[src/rtl/led_breather_pkg.sv]
// Shared definitions for the breathing-LED driver: phase encodings, clock default, width helper.
// Latency: n/a; no backpressure.
package led_breather_pkg;

  localparam int CLK_HZ_DEFAULT = 12_000_000;

  typedef enum logic [1:0] {
    PH_RISE    = 2'd0,
    PH_HOLD_HI = 2'd1,
    PH_FALL    = 2'd2,
    PH_HOLD_LO = 2'd3
  } phase_t;

  // Counter width able to hold 0..n-1, never narrower than one bit.
  function automatic int cnt_width(input int n);
    return (n > 1) ? $clog2(n) : 1;
  endfunction

endpackage

[src/rtl/led_breather_if.sv]
// LED-side bundle of the breather: enable in, PWM pad output and debug duty/phase out.
// Latency: n/a; no backpressure.
interface led_breather_if
  import led_breather_pkg::*;
#(
  parameter int PWM_BITS = 8
);

  logic                en;
  logic                LED;
  logic [PWM_BITS-1:0] duty;
  phase_t              phase;

  modport master (input en, output LED, duty, phase);
  modport slave  (output en, input LED, duty, phase);

endinterface

[src/rtl/led_breather_tick_prescaler.sv]
// Divides clk down to a one-cycle tick every DIV cycles; clr restarts the count.
// Latency: tick is combinational from the counter; no backpressure.
module tick_prescaler
  import led_breather_pkg::*;
#(
  parameter int DIV = 24_000
) (
  input  logic clk,
  input  logic rst,
  input  logic clr,
  output logic tick
);

  localparam int          W    = cnt_width(DIV);
  localparam logic [W-1:0] LAST = W'(DIV - 1);

  logic [W-1:0] presc_cnt;

  always_ff @(posedge clk or posedge rst) begin
    if (rst) begin
      presc_cnt <= '0;
    end else if (clr || presc_cnt == LAST) begin
      presc_cnt <= '0;
    end else begin
      presc_cnt <= presc_cnt + 1'b1;
    end
  end

  assign tick = (presc_cnt == LAST);

endmodule

[src/rtl/led_breather.sv]
// Breathing-LED PWM driver: duty ramps up, holds, ramps down, holds, forever.
// Latency: LED registered one cycle after the compare; no backpressure, en low restarts.
module led_breather
  import led_breather_pkg::*;
#(
  parameter int CLK_HZ     = CLK_HZ_DEFAULT,
  parameter int STEP_HZ    = 500,
  parameter int PWM_BITS   = 8,
  parameter int HOLD_STEPS = 64
) (
  input  logic           clk,
  input  logic           rst,
  led_breather_if.master bus
);

  localparam int                  DIV       = CLK_HZ / STEP_HZ;
  localparam int                  HW        = cnt_width(HOLD_STEPS);
  localparam logic [PWM_BITS-1:0] MAXD      = '1;
  localparam logic [PWM_BITS-1:0] RISE_LAST = MAXD - 1'b1;
  localparam logic [PWM_BITS-1:0] FALL_LAST = PWM_BITS'(1);
  localparam logic [HW-1:0]       HOLD_LAST = HW'(HOLD_STEPS - 1);

  logic                step_tick;
  logic [PWM_BITS-1:0] pwm_cnt;
  logic [PWM_BITS-1:0] duty;
  logic [PWM_BITS-1:0] duty_sh;
  logic [HW-1:0]       hold_cnt;
  phase_t              phase;
  logic                led;

  tick_prescaler #(.DIV(DIV)) u_presc (
    .clk  (clk),
    .rst  (rst),
    .clr  (~bus.en),
    .tick (step_tick)
  );

  // Duty is shadowed only at the period boundary so a period never changes shape.
  always_ff @(posedge clk or posedge rst) begin
    if (rst) begin
      pwm_cnt <= '0;
      duty_sh <= '0;
      led     <= 1'b0;
    end else if (!bus.en) begin
      pwm_cnt <= '0;
      duty_sh <= '0;
      led     <= 1'b0;
    end else begin
      pwm_cnt <= pwm_cnt + 1'b1;
      if (pwm_cnt == MAXD) begin
        duty_sh <= duty;
      end
      led <= (pwm_cnt < duty_sh);
    end
  end

  always_ff @(posedge clk or posedge rst) begin
    if (rst) begin
      phase    <= PH_RISE;
      duty     <= '0;
      hold_cnt <= '0;
    end else if (!bus.en) begin
      phase    <= PH_RISE;
      duty     <= '0;
      hold_cnt <= '0;
    end else if (step_tick) begin
      case (phase)
        PH_RISE: begin
          duty <= duty + 1'b1;
          if (duty == RISE_LAST) begin
            phase    <= PH_HOLD_HI;
            hold_cnt <= '0;
          end
        end
        PH_HOLD_HI: begin
          if (hold_cnt == HOLD_LAST) begin
            phase <= PH_FALL;
          end else begin
            hold_cnt <= hold_cnt + 1'b1;
          end
        end
        PH_FALL: begin
          duty <= duty - 1'b1;
          if (duty == FALL_LAST) begin
            phase    <= PH_HOLD_LO;
            hold_cnt <= '0;
          end
        end
        PH_HOLD_LO: begin
          if (hold_cnt == HOLD_LAST) begin
            phase <= PH_RISE;
          end else begin
            hold_cnt <= hold_cnt + 1'b1;
          end
        end
        default: begin
          phase <= PH_RISE;
        end
      endcase
    end
  end

  assign bus.LED   = led;
  assign bus.duty  = duty;
  assign bus.phase = phase;

endmodule

[src/flat_wrapper.sv]
// flat-port wrapper written by rule: the top's interface ports become plain ports
module led_breather_flat import led_breather_pkg::*;
#(
  parameter int CLK_HZ     = CLK_HZ_DEFAULT,
  parameter int STEP_HZ    = 500,
  parameter int PWM_BITS   = 8,
  parameter int HOLD_STEPS = 64
)
  (clk, rst, bus_en, bus_LED, bus_duty, bus_phase);
  led_breather_if #(.PWM_BITS(PWM_BITS)) bus_i ();
  input  logic clk;
  input  logic rst;
  input wire logic [$bits(bus_i.en)-1:0] bus_en;
  output wire logic [$bits(bus_i.LED)-1:0] bus_LED;
  output wire logic [$bits(bus_i.duty)-1:0] bus_duty;
  output wire logic [$bits(bus_i.phase)-1:0] bus_phase;
  assign bus_i.en = bus_en;
  assign bus_LED = bus_i.LED;
  assign bus_duty = bus_i.duty;
  assign bus_phase = bus_i.phase;
  led_breather #(.CLK_HZ(CLK_HZ), .STEP_HZ(STEP_HZ), .PWM_BITS(PWM_BITS), .HOLD_STEPS(HOLD_STEPS)) u_core (.clk(clk), .rst(rst), .bus(bus_i));
endmodule
[config.mk]
export PLATFORM = ihp-sg13g2
export DESIGN_NAME = led_breather_flat
export DESIGN_NICKNAME = d
export VERILOG_FILES = /design/src/rtl/led_breather_pkg.sv /design/src/rtl/led_breather_if.sv /design/src/rtl/led_breather_tick_prescaler.sv /design/src/rtl/led_breather.sv /design/src/flat_wrapper.sv
export SDC_FILE = /design/constraint.sdc
export NUM_CORES = 1
export LEC_CHECK = 0
export BUFFER_PORTS_ARGS = -buffer_cell sg13g2_buf_1
export CAP_MARGIN = 10
export CORE_MARGIN = 17
export CORE_UTILIZATION = 50
export DETAILED_ROUTE_END_ITERATION = 10
export PLACE_DENSITY = 0.69
export SYNTH_ARGS = -nofsm -noshare
export SYNTH_HDL_FRONTEND = slang
export SYNTH_HIERARCHICAL = 1
export SYNTH_SLANG_ARGS = --single-unit
[constraint.sdc]
create_clock -name clk -period 2.3 [get_ports clk]
set_clock_uncertainty 0.15 [all_clocks]
set_input_delay 0.115 -clock clk [delete_from_list [all_inputs] [get_ports clk]]
set_output_delay 0.115 -clock clk [all_outputs]
set_load 0.05 [all_outputs]
==> results of run 1 <==
==> worst max-delay path, stage by stage (launching register included) <==
cell and delay [ns]:
dfrbpq_1 0.23, nand4_1 0.26, or2_1 0.19, nor3_1 0.09, buf_1 0.15, nand2b_1 0.23
nand2_1 0.13, o21ai_1 0.11, or3_1 0.17, a21oi_1 0.07
==> synthesized netlist by cell type, drive strengths merged <==
master   n  area (µm²)
a22oi    2        21.7
or3      4        50.8
a21o     4        50.8
a21oi   19         172
nor4     7        76.2
dfrbpq  48        2350
and4     3        45.4
nor2    40         294
nand4   10         109
nand3b   2        25.4
nor2b    5        45.4
buf     10         107
xnor2   20         290
nand2b  12         114
a221oi   4        58.1
nor3     9        81.6
nand2   19         138
inv     19         103
xor2    10         145
or2      3        27.2
and2     6        54.4
and3     1        12.7
o21ai   20         181
nand3   13         118
==> cell type report <==
type                            count  area (µm²)
Multi-Input combinational cell    213        2110
Sequential cell                    48        2350
Inverter                           19         103
Timing Repair Buffer               33         240
Fill cell                         500        4140
Clock buffer                        9         131
==> worst paths after layout <==
path | start | endpoint | slack [ns] | cells past startpoint
worst min register to register | u_core/duty_sh[0] | u_core/duty_sh[0] | 0.16 | 2
worst min-delay path | bus_en | u_core/bus.LED | 0.07 | 3
worst max register to register | u_core/u_presc/presc_cnt[0] | u_core/bus.duty[7] | 0.39 | 9
max in group asynchronous | rst | u_core/pwm_cnt[7] | 1.46 | 4
worst max-delay path | u_core/u_presc/presc_cnt[0] | u_core/bus.duty[7] | 0.39 | 9
min in group asynchronous | rst | u_core/bus.phase[1] | 0.08 | 2
==> state kept, by name, indices dropped and copies added, names as in the netlist <==
register	count
u_core/bus.LED	1
u_core/bus.duty	8
u_core/bus.phase	2
u_core/duty_sh	8
u_core/hold_cnt	6
u_core/pwm_cnt	8
u_core/u_presc/presc_cnt	15
==> layer usage <==
layer / GRT usage / wire [µm] / up-vias
Metal5: 0 / 0 / -
Metal4: 0 / 213 / 0
Metal3: 0.0860 / 2760 / 50
Metal2: 0.163 / 3830 / 886
Metal1: - / - / 1091
==> per-stage QoR <==
| step | utilization | worst slack [ns] |
|---|---|---|
| after floorplan | - | 0.584 |
| after global placement | 0.530 | 0.458 |
| after detailed placement | 0.530 | 0.408 |
| after CTS | 0.544 | 0.385 |
| after global routing | 0.544 | 0.187 |
| final | 0.544 | 0.393 |
==> power breakdown <==
part	switching [mW]	internal, mW
sequential	0.00808	1.14
clock	0.166	0.144
combinational	0.0309	0.0140
==> cell families (layout without fill, tap and decap cells) <==
group | Yosys count | count (layout) | synth area share
DFF | 48 | 48 | 0.503
xor gates and xnor gates | 30 | 30 | 0.0932
AOI/OAI and AO/OA | 49 | 49 | 0.104
buffers and inverters | 29 | 61 | 0.0450
and+or+nand+nor | 134 | 134 | 0.255
==> cell usage in the layout, fill, tap and decap left out <==
cell      synthesis  routed
xor2_1           10      10
nand2_1          19      19
a221oi_1          4       4
nand2b_1         11      11
a21o_1            4       4
inv_1            19      19
and4_2            1       1
nand3_1          13      13
and2_1            6       6
nor2_2            1       1
a22oi_1           2       2
o21ai_1          20      20
nor3_1            9       9
nor4_1            7       7
buf_1             5      33
a21oi_1          19      19
nor2_1           39      39
nand3b_1          2       2
nand4_1          10      10
buf_4             2       9
or3_1             4       4
nand2b_2          1       1
xnor2_1          20      20
dfrbpq_1         48      48
nor2b_1           5       5
and3_1            1       1
or2_1             3       3
and4_1            2       2
==> results.ini, run 1 <==
[synthesis]
synth_cells = 290
ys_types = 30
seq_area_frac_synth = 0.503
synthesis.nets = 293
synth_area_um2 = 4670
syn_area_per_cell_um2 = 16.1
ys_warn_count = 5
synth_seq_cells = 48

[final_layout]
instances_no_fill = 322
diodes = 0
finalInstanceArea_um2 = 4940
finalNetCount = 327
drive_gt1_frac = 0.0373
syn2layout_area_growth_pct = 5.63

[worst_hold_path]
min_path_type = in -> reg

[timing]
finalHoldViolCount = 0
max_freq_ghz = 0.524
setup_viol = 0
rsz0062_at_grt = false
max_slew_margin = 0.849
final_max_slew_viol_count = 0
setup_tns_ns = 0
worstMarginPinSlew_ns = 0.378
timing.hold.ws_ns = 0.0743
period_share = 0.829
fanout_violations = 0
fin_crit_ns = 1.91

[detailed_routing]
drtIter0Drc = 171
via_per_inst = 6.30
finalWirelength_um = 6800
route.detailed.drc = 0
num_vias = 2027
wl_per_cell_um = 21.1
antenna_left = 0
firstDrtPassIters = 4

[grt]
grt_overflow = 0
grtUsageTotal = 0.0597
antenna_found_initial = 0
grt_max_degree = 9
grt_pass1_vias = 2081
grt_pass1_wl_um = 11900

[pwr]
power.density_nw_per_um2 = 305
vdd_drop_max_uv = 2310
finalPower_mw = 1.50
p_leak_nw = 276

[die]
die_w_um = 131
pin_count = 14
core_um2 = 9070
nWellTaps = 0
fp.dieArea_um2 = 17100
rows = 25
die_y_um = 131
start_util = 0.515

[place]
postPlaceCellArea_um2 = 4810
dp.cells = 313
io_buffers = 13
place_congestion = 0.452
dp_hpwl_um = 5150

[clocking]
numCtsBuffers = 9
clockBufferDepth = 2
htreeDepth = 3
clock-sinks = 48
clk_pin_slew_ns = 0.04
clock-root-buffer = buf_4
cts_tree = done
cts-resized-gates = 0
cts_hold_buffers = 0
cts_setup_buffers = 0
clk_latency_ns = 0.23

[run_status]
status = completed

[setup_path]
required_ns = 2.25
critPathMaxFanout = 8
worstPathArrival_ns = 1.86
start_kind = register
critPathKind = reg -> reg
end_kind = register

[job]
maxCapViolCount = 0

No activity file was read; power rests on OpenSTA's default activity.
==> run 2, diff against run 1 <==
==> constraint.sdc (replaced) <==
create_clock -name clk -period 1.8 [get_ports clk]
set_clock_uncertainty 0.15 [all_clocks]
set_input_delay 0.09 -clock clk [delete_from_list [all_inputs] [get_ports clk]]
set_output_delay 0.09 -clock clk [all_outputs]
set_load 0.05 [all_outputs]
==> results.ini, run 2 (synthesized netlist as in run 1, its figures left out) <==
[run_status]
status = completed

[clocking]
clock-sinks = 48  ; unchanged
clk_latency_ns = 0.23  ; about the same
numCtsBuffers = 9  ; unchanged
clk_pin_slew_ns = 0.04  ; about the same
cts_setup_buffers = 0  ; unchanged
cts-resized-gates = 0  ; unchanged
clock-root-buffer = buf_4
clockBufferDepth = 2  ; unchanged
cts_hold_buffers = 2  ; +2
cts_tree = done
htreeDepth = 3  ; unchanged

[pwr]
power.density_nw_per_um2 = 388  ; +27%
p_int_mw = 1.66  ; +28%
power_frac_seq = 0.758  ; -0.006
p_leak_nw = 272  ; -1.1%
vdd_drop_max_uv = 3760  ; +63%
p_sw_mw = 0.275  ; +34%
clock_power_share = 0.210  ; +0.004
combPwrFrac = 0.031  ; about the same
swShare = 0.142  ; +0.00582

[setup_path]
crit_path_max_incr_delay_ns = 0.23  ; -0.03 ns
start_kind = register
worstPathCellList = nand4_1, or2_1, nor3_1, nand2b_1, buf_1, a221oi_1, xnor2_1, nor2_1
path_delay_family = simple AND/OR/NAND/NOR gates
worstPathArrival_ns = 1.56  ; -0.30 ns
critPathLaunch = u_core/u_presc/presc_cnt[0]
end_kind = register
required_ns = 1.76  ; -0.49 ns
critPathMaxFanout = 5  ; -3
r2r_setup_slack_ns = 0.20  ; -0.19 ns
rr_startpoint = u_core/u_presc/presc_cnt[0]
crit_slowest_cell = dfrbpq_1
critPathKind = reg -> reg
worstPathBufferInverterCount = 1  ; unchanged

[timing]
max_slew_margin = 0.867  ; +0.0172
final_max_slew_viol_count = 0  ; unchanged
finalHoldViolCount = 0  ; unchanged
worstMarginPinSlew_ns = 0.335  ; -0.0431 ns
rsz0062_at_grt = false
setup_viol = 0  ; unchanged
setup_tns_ns = 0  ; unchanged
period_share = 0.887  ; +0.0574
max_freq_ghz = 0.627  ; +20%
fin_crit_ns = 1.60  ; -0.311 ns
fanout_violations = 0  ; unchanged

[grt]
grt_pass1_vias = 2061  ; -0.96%
grt_overflow = 0  ; unchanged
antenna_found_initial = 0  ; unchanged
grtUsageTotal = 0.0601  ; +0.000354
grt_pass1_wl_um = 11800  ; -0.60%
grt_max_degree = 9  ; unchanged

[final_layout]
drive_gt1_frac = 0.0366  ; -0.000682
layout_common_cells = dfrbpq_1, nor2_1, buf_1
syn2layout_area_growth_pct = 6.95
fillers = 507  ; +1.4%
layout_commonest_cell = dfrbpq_1
finish.utilization = 0.551  ; +0.00680
largest_reg_flops = 15  ; unchanged
largest-register = u_core/u_presc/presc_cnt
instances_no_fill = 328  ; +1.9%
finalNetCount = 333  ; +1.8%
diodes = 0  ; unchanged

[detailed_routing]
via_per_inst = 6.42  ; +2.0%
firstDrtPassIters = 4  ; unchanged
antenna_left = 0  ; unchanged
wl_per_cell_um = 22.1  ; +4.5%
num_vias = 2107  ; +3.9%
drtIter0Drc = 118  ; -31%
finalWirelength_um = 7240  ; +6.5%
route.detailed.drc = 0  ; unchanged

[die]
start_util = 0.515  ; unchanged
nWellTaps = 0  ; unchanged
fp.dieArea_um2 = 17100  ; unchanged
die_y_um = 131  ; unchanged
core_um2 = 9070  ; unchanged
rows = 25  ; unchanged
die_w_um = 131  ; unchanged
pin_count = 14  ; unchanged

[place]
dp_hpwl_um = 5490  ; +6.7%
place_congestion = 0.452  ; +0.15%
io_buffers = 13  ; unchanged
dp.cells = 317  ; +1.3%

[worst_hold_path]
hp-start = u_core/u_presc/presc_cnt[0]
min_path_type = reg -> reg

[job]
maxCapViolCount = 0  ; unchanged

==> run 2: layout make-up <==
type,count,area (µm²),share of cell area
clock buffer,9,131,0.0261
inverter,19,103,0.0207
timing repair buffer,39,301,0.0603
sequential,48,2350,0.470
multi-input combinational,213,2110,0.423
==> run 2: per-layer routing <==
layer   up-vias  track usage  wire length, µm
Metal1     1108            -                -
Metal2      962        0.163             4150
Metal3       35       0.0870             2950
Metal4        2            0              132
Metal5        -            0                2
==> run 2: worst register-to-register path, stage by stage (launching register included) <==
cell and delay, ns:
dfrbpq_1 0.23, nand4_1 0.16, or2_1 0.16, nor3_1 0.13, nand2b_1 0.15, buf_1 0.15
a221oi_1 0.20, xnor2_1 0.13, nor2_1 0.04
==> run 2: final timing paths <==
kind                                                to  depth (start not counted)
min reg2reg                u_core/u_presc/presc_cnt[0]                          1
min                        u_core/u_presc/presc_cnt[0]                          1
max                                 u_core/bus.duty[4]                          8
max reg2reg                         u_core/bus.duty[4]                          8
max in group asynchronous               u_core/bus.LED                          5
min in group asynchronous           u_core/bus.duty[4]                          3
==> run 2: power groups by stage <==
stage / logic (mW) / clock network (mW) / registers [mW]
2_1_floorplan: 0.0426 / 0 / 1.49
3_3_place_gp: 0.0581 / 0 / 1.49
3_5_place_dp: 0.0584 / 0 / 1.49
4_1_cts: 0.0614 / 0.415 / 1.47
5_1_grt: 0.0686 / 0.457 / 1.47
6_report: 0.0609 / 0.408 / 1.47
==> run 2: per-stage QoR <==
| stage | hold slack, ns | cell area (µm²) | setup slack (ns) | power [mW] |
|---|---|---|---|---|
| 4_1_cts | 0.167 | 5000 | 0.189 | 1.95 |
| 5_1_grt | 0.184 | 5000 | 0.0809 | 1.99 |
| 6_report | 0.164 | 5000 | 0.204 | 1.94 |
| 3_3_place_gp | 0.147 | 4840 | 0.287 | 1.55 |
| 3_5_place_dp | 0.154 | 4840 | 0.204 | 1.55 |
| 2_1_floorplan | 0.125 | 4670 | 0.0837 | 1.53 |
==> run 3, diff against run 2 <==
==> constraint.sdc (replaced) <==
create_clock -name clk -period 1.5 [get_ports clk]
set_clock_uncertainty 0.15 [all_clocks]
set_input_delay 0.075 -clock clk [delete_from_list [all_inputs] [get_ports clk]]
set_output_delay 0.075 -clock clk [all_outputs]
set_load 0.05 [all_outputs]
==> results.ini, run 3 (synthesized netlist as in run 1, its figures left out) <==
[setup_path]
critPathMaxFanout = 6  ; +1
path_delay_family = simple AND/OR/NAND/NOR gates
worst_r2r_path_depth = 7  ; -1
worstPathCellList = nand4_1, or2_1, nor3_2, buf_2, nand4_1, nor4_2, a21o_1
end_kind = register
crit_path_max_incr_delay_ns = 0.21  ; -0.02 ns
start_kind = register
critPathKind = reg -> reg
r2r_setup_slack_ns = 0.06  ; -0.14 ns
rr_startpoint = u_core/u_presc/presc_cnt[2]
worstPathArrival_ns = 1.41  ; -0.15 ns
crit_top_cell = nand4_1
crit_slowest_cell = dfrbpq_1
required_ns = 1.47  ; -0.29 ns
worstPathBufferInverterCount = 1  ; unchanged
r2r-end = u_core/hold_cnt[3]

[timing]
finalHoldViolCount = 0  ; unchanged
timing.hold.ws_ns = 0.0490  ; -0.115 ns
final_max_slew_viol_count = 0  ; unchanged
fin_ws_ns = 0.0631  ; -0.141 ns
max_slew_margin = 0.863  ; -0.00364
worstMarginPinSlew_ns = 0.344  ; +0.00914 ns
setup_viol = 0  ; unchanged
fanout_violations = 0  ; unchanged
fin_crit_ns = 1.44  ; -0.159 ns
max_freq_ghz = 0.696  ; +11%
period_share = 0.958  ; +0.0714

[clocking]
clock-root-buffer = buf_4
clockBufferDepth = 2  ; unchanged
numCtsBuffers = 9  ; unchanged
clk_pin_slew_ns = 0.05  ; about the same
clock-sinks = 48  ; unchanged
cts_tree = done
clk_latency_ns = 0.24  ; about the same
cts_hold_buffers = 0  ; -2
htreeDepth = 3  ; unchanged

[detailed_routing]
finalWirelength_um = 7230  ; about the same
wl_per_cell_um = 20.6  ; -6.6%
via_per_inst = 6.00  ; -6.6%
drtIter0Drc = 115  ; -2.5%
route.detailed.drc = 0  ; unchanged
antenna_left = 0  ; unchanged
firstDrtPassIters = 4  ; unchanged
num_vias = 2105  ; -0.095%

[final_layout]
drive_gt1_frac = 0.0712  ; +0.0346
largest_reg_flops = 15  ; unchanged
finish.utilization = 0.573  ; +0.0218
syn2layout_area_growth_pct = 11.2
layout_commonest_cell = buf_1
finalNetCount = 349  ; +4.8%
diodes = 0  ; unchanged
layout_common_cells = buf_1, dfrbpq_1, nor2_1
largest-register = u_core/u_presc/presc_cnt
finalInstanceArea_um2 = 5200  ; +4.0%

[pwr]
vdd_drop_max_uv = 3140  ; -17%
p_leak_nw = 265  ; -2.6%
combPwrFrac = 0.034  ; +0.003
p_int_mw = 2.05  ; +23%
clock_power_share = 0.234  ; +0.024
swShare = 0.147  ; +0.00497
power_frac_seq = 0.732  ; -0.026
p_sw_mw = 0.353  ; +28%
power.density_nw_per_um2 = 462  ; +19%

[die]
start_util = 0.515  ; unchanged
die_y_um = 131  ; unchanged
rows = 25  ; unchanged
pin_count = 14  ; unchanged
nWellTaps = 0  ; unchanged
fp.dieArea_um2 = 17100  ; unchanged
die_w_um = 131  ; unchanged
core_um2 = 9070  ; unchanged

[grt]
grt_overflow = 0  ; unchanged
grt_max_degree = 9  ; unchanged
antenna_found_initial = 0  ; unchanged
grt_pass1_vias = 2102  ; +2.0%
grt_pass1_wl_um = 12200  ; +2.8%
grtUsageTotal = 0.0613  ; +0.00124

[run_status]
status = completed

[job]
maxCapViolCount = 0  ; unchanged

[worst_hold_path]
holdPathEnd = u_core/bus.LED
holdPathStages = 3  ; +2
min_path_type = in -> reg
hp-start = bus_en

[place]
place_congestion = 0.452  ; about the same
io_buffers = 13  ; unchanged
dp_hpwl_um = 5370  ; -2.3%
place_ws_ns = -0.0221  ; -0.226 ns
postPlaceCellArea_um2 = 4930  ; +2.0%

==> run 3: what timing repair did <==
item                       4_1_cts  5_1_grt
setup buffers                    1        7
setup endpoints to repair        2        6
resized for setup                1        4
pin swaps                        1        5
==> run 3: power by group through the flow <==
stage	registers (mW)	clock network, mW	logic [mW]
floorplan	1.78	0	0.0519
global route	1.76	0.626	0.0911
CTS	1.76	0.573	0.0794
global placement	1.78	0	0.0783
finish	1.76	0.563	0.0808
detailed placement	1.78	0	0.0784
==> run 3: worst max-delay path by stage <==
stage	end	from	cells past startpoint
final	u_core/hold_cnt[3]	u_core/u_presc/presc_cnt[2]	7
after global routing	u_core/bus.duty[6]	u_core/u_presc/presc_cnt[11]	10
after CTS	u_core/hold_cnt[3]	u_core/u_presc/presc_cnt[2]	7
after detailed placement	u_core/hold_cnt[3]	u_core/u_presc/presc_cnt[2]	7
after global placement	u_core/hold_cnt[3]	u_core/u_presc/presc_cnt[4]	7
after floorplan	u_core/bus.duty[7]	u_core/u_presc/presc_cnt[10]	8
==> run 3: metal layers <==
layer | GRT usage | vias to the layer above | wire [µm] | part of all wire
Metal3 | 0.0950 | 31 | 3040 | 0.42
Metal4 | 0 | 0 | 130 | 0.018
Metal2 | 0.158 | 934 | 4060 | 0.56
Metal1 | - | 1140 | - | -
Metal5 | 0 | - | 0 | 0
==> run 3: worst register-to-register path: cells and delay by family (launching register included) <==
kind / cells / stage delay [ns]
buffers and inverters: 1 / 0.12
DFF: 1 / 0.21
AOI/OAI and AO/OA: 1 / 0.10
and+or+nand+nor: 5 / 0.74
==> run 3: final cells by class <==
class	count	area, µm²
Clock buffer	16	181
Fill cell	476	3880
Inverter	19	103
Multi-Input combinational cell	213	2140
Sequential cell	48	2360
Timing Repair Buffer	55	414
==> run 3: per-stage QoR <==
| stage | TNS [ns] | power (mW) | cells |
|---|---|---|---|
| 2_1_floorplan | -0.128 | 1.83 | 290 |
| 3_3_place_gp | -0.0474 | 1.86 | 327 |
| 3_5_place_dp | -0.0221 | 1.86 | 327 |
| 4_1_cts | 0 | 2.41 | 344 |
| 5_1_grt | -0.000490 | 2.48 | 351 |
| 6_report | 0 | 2.40 | 351 |
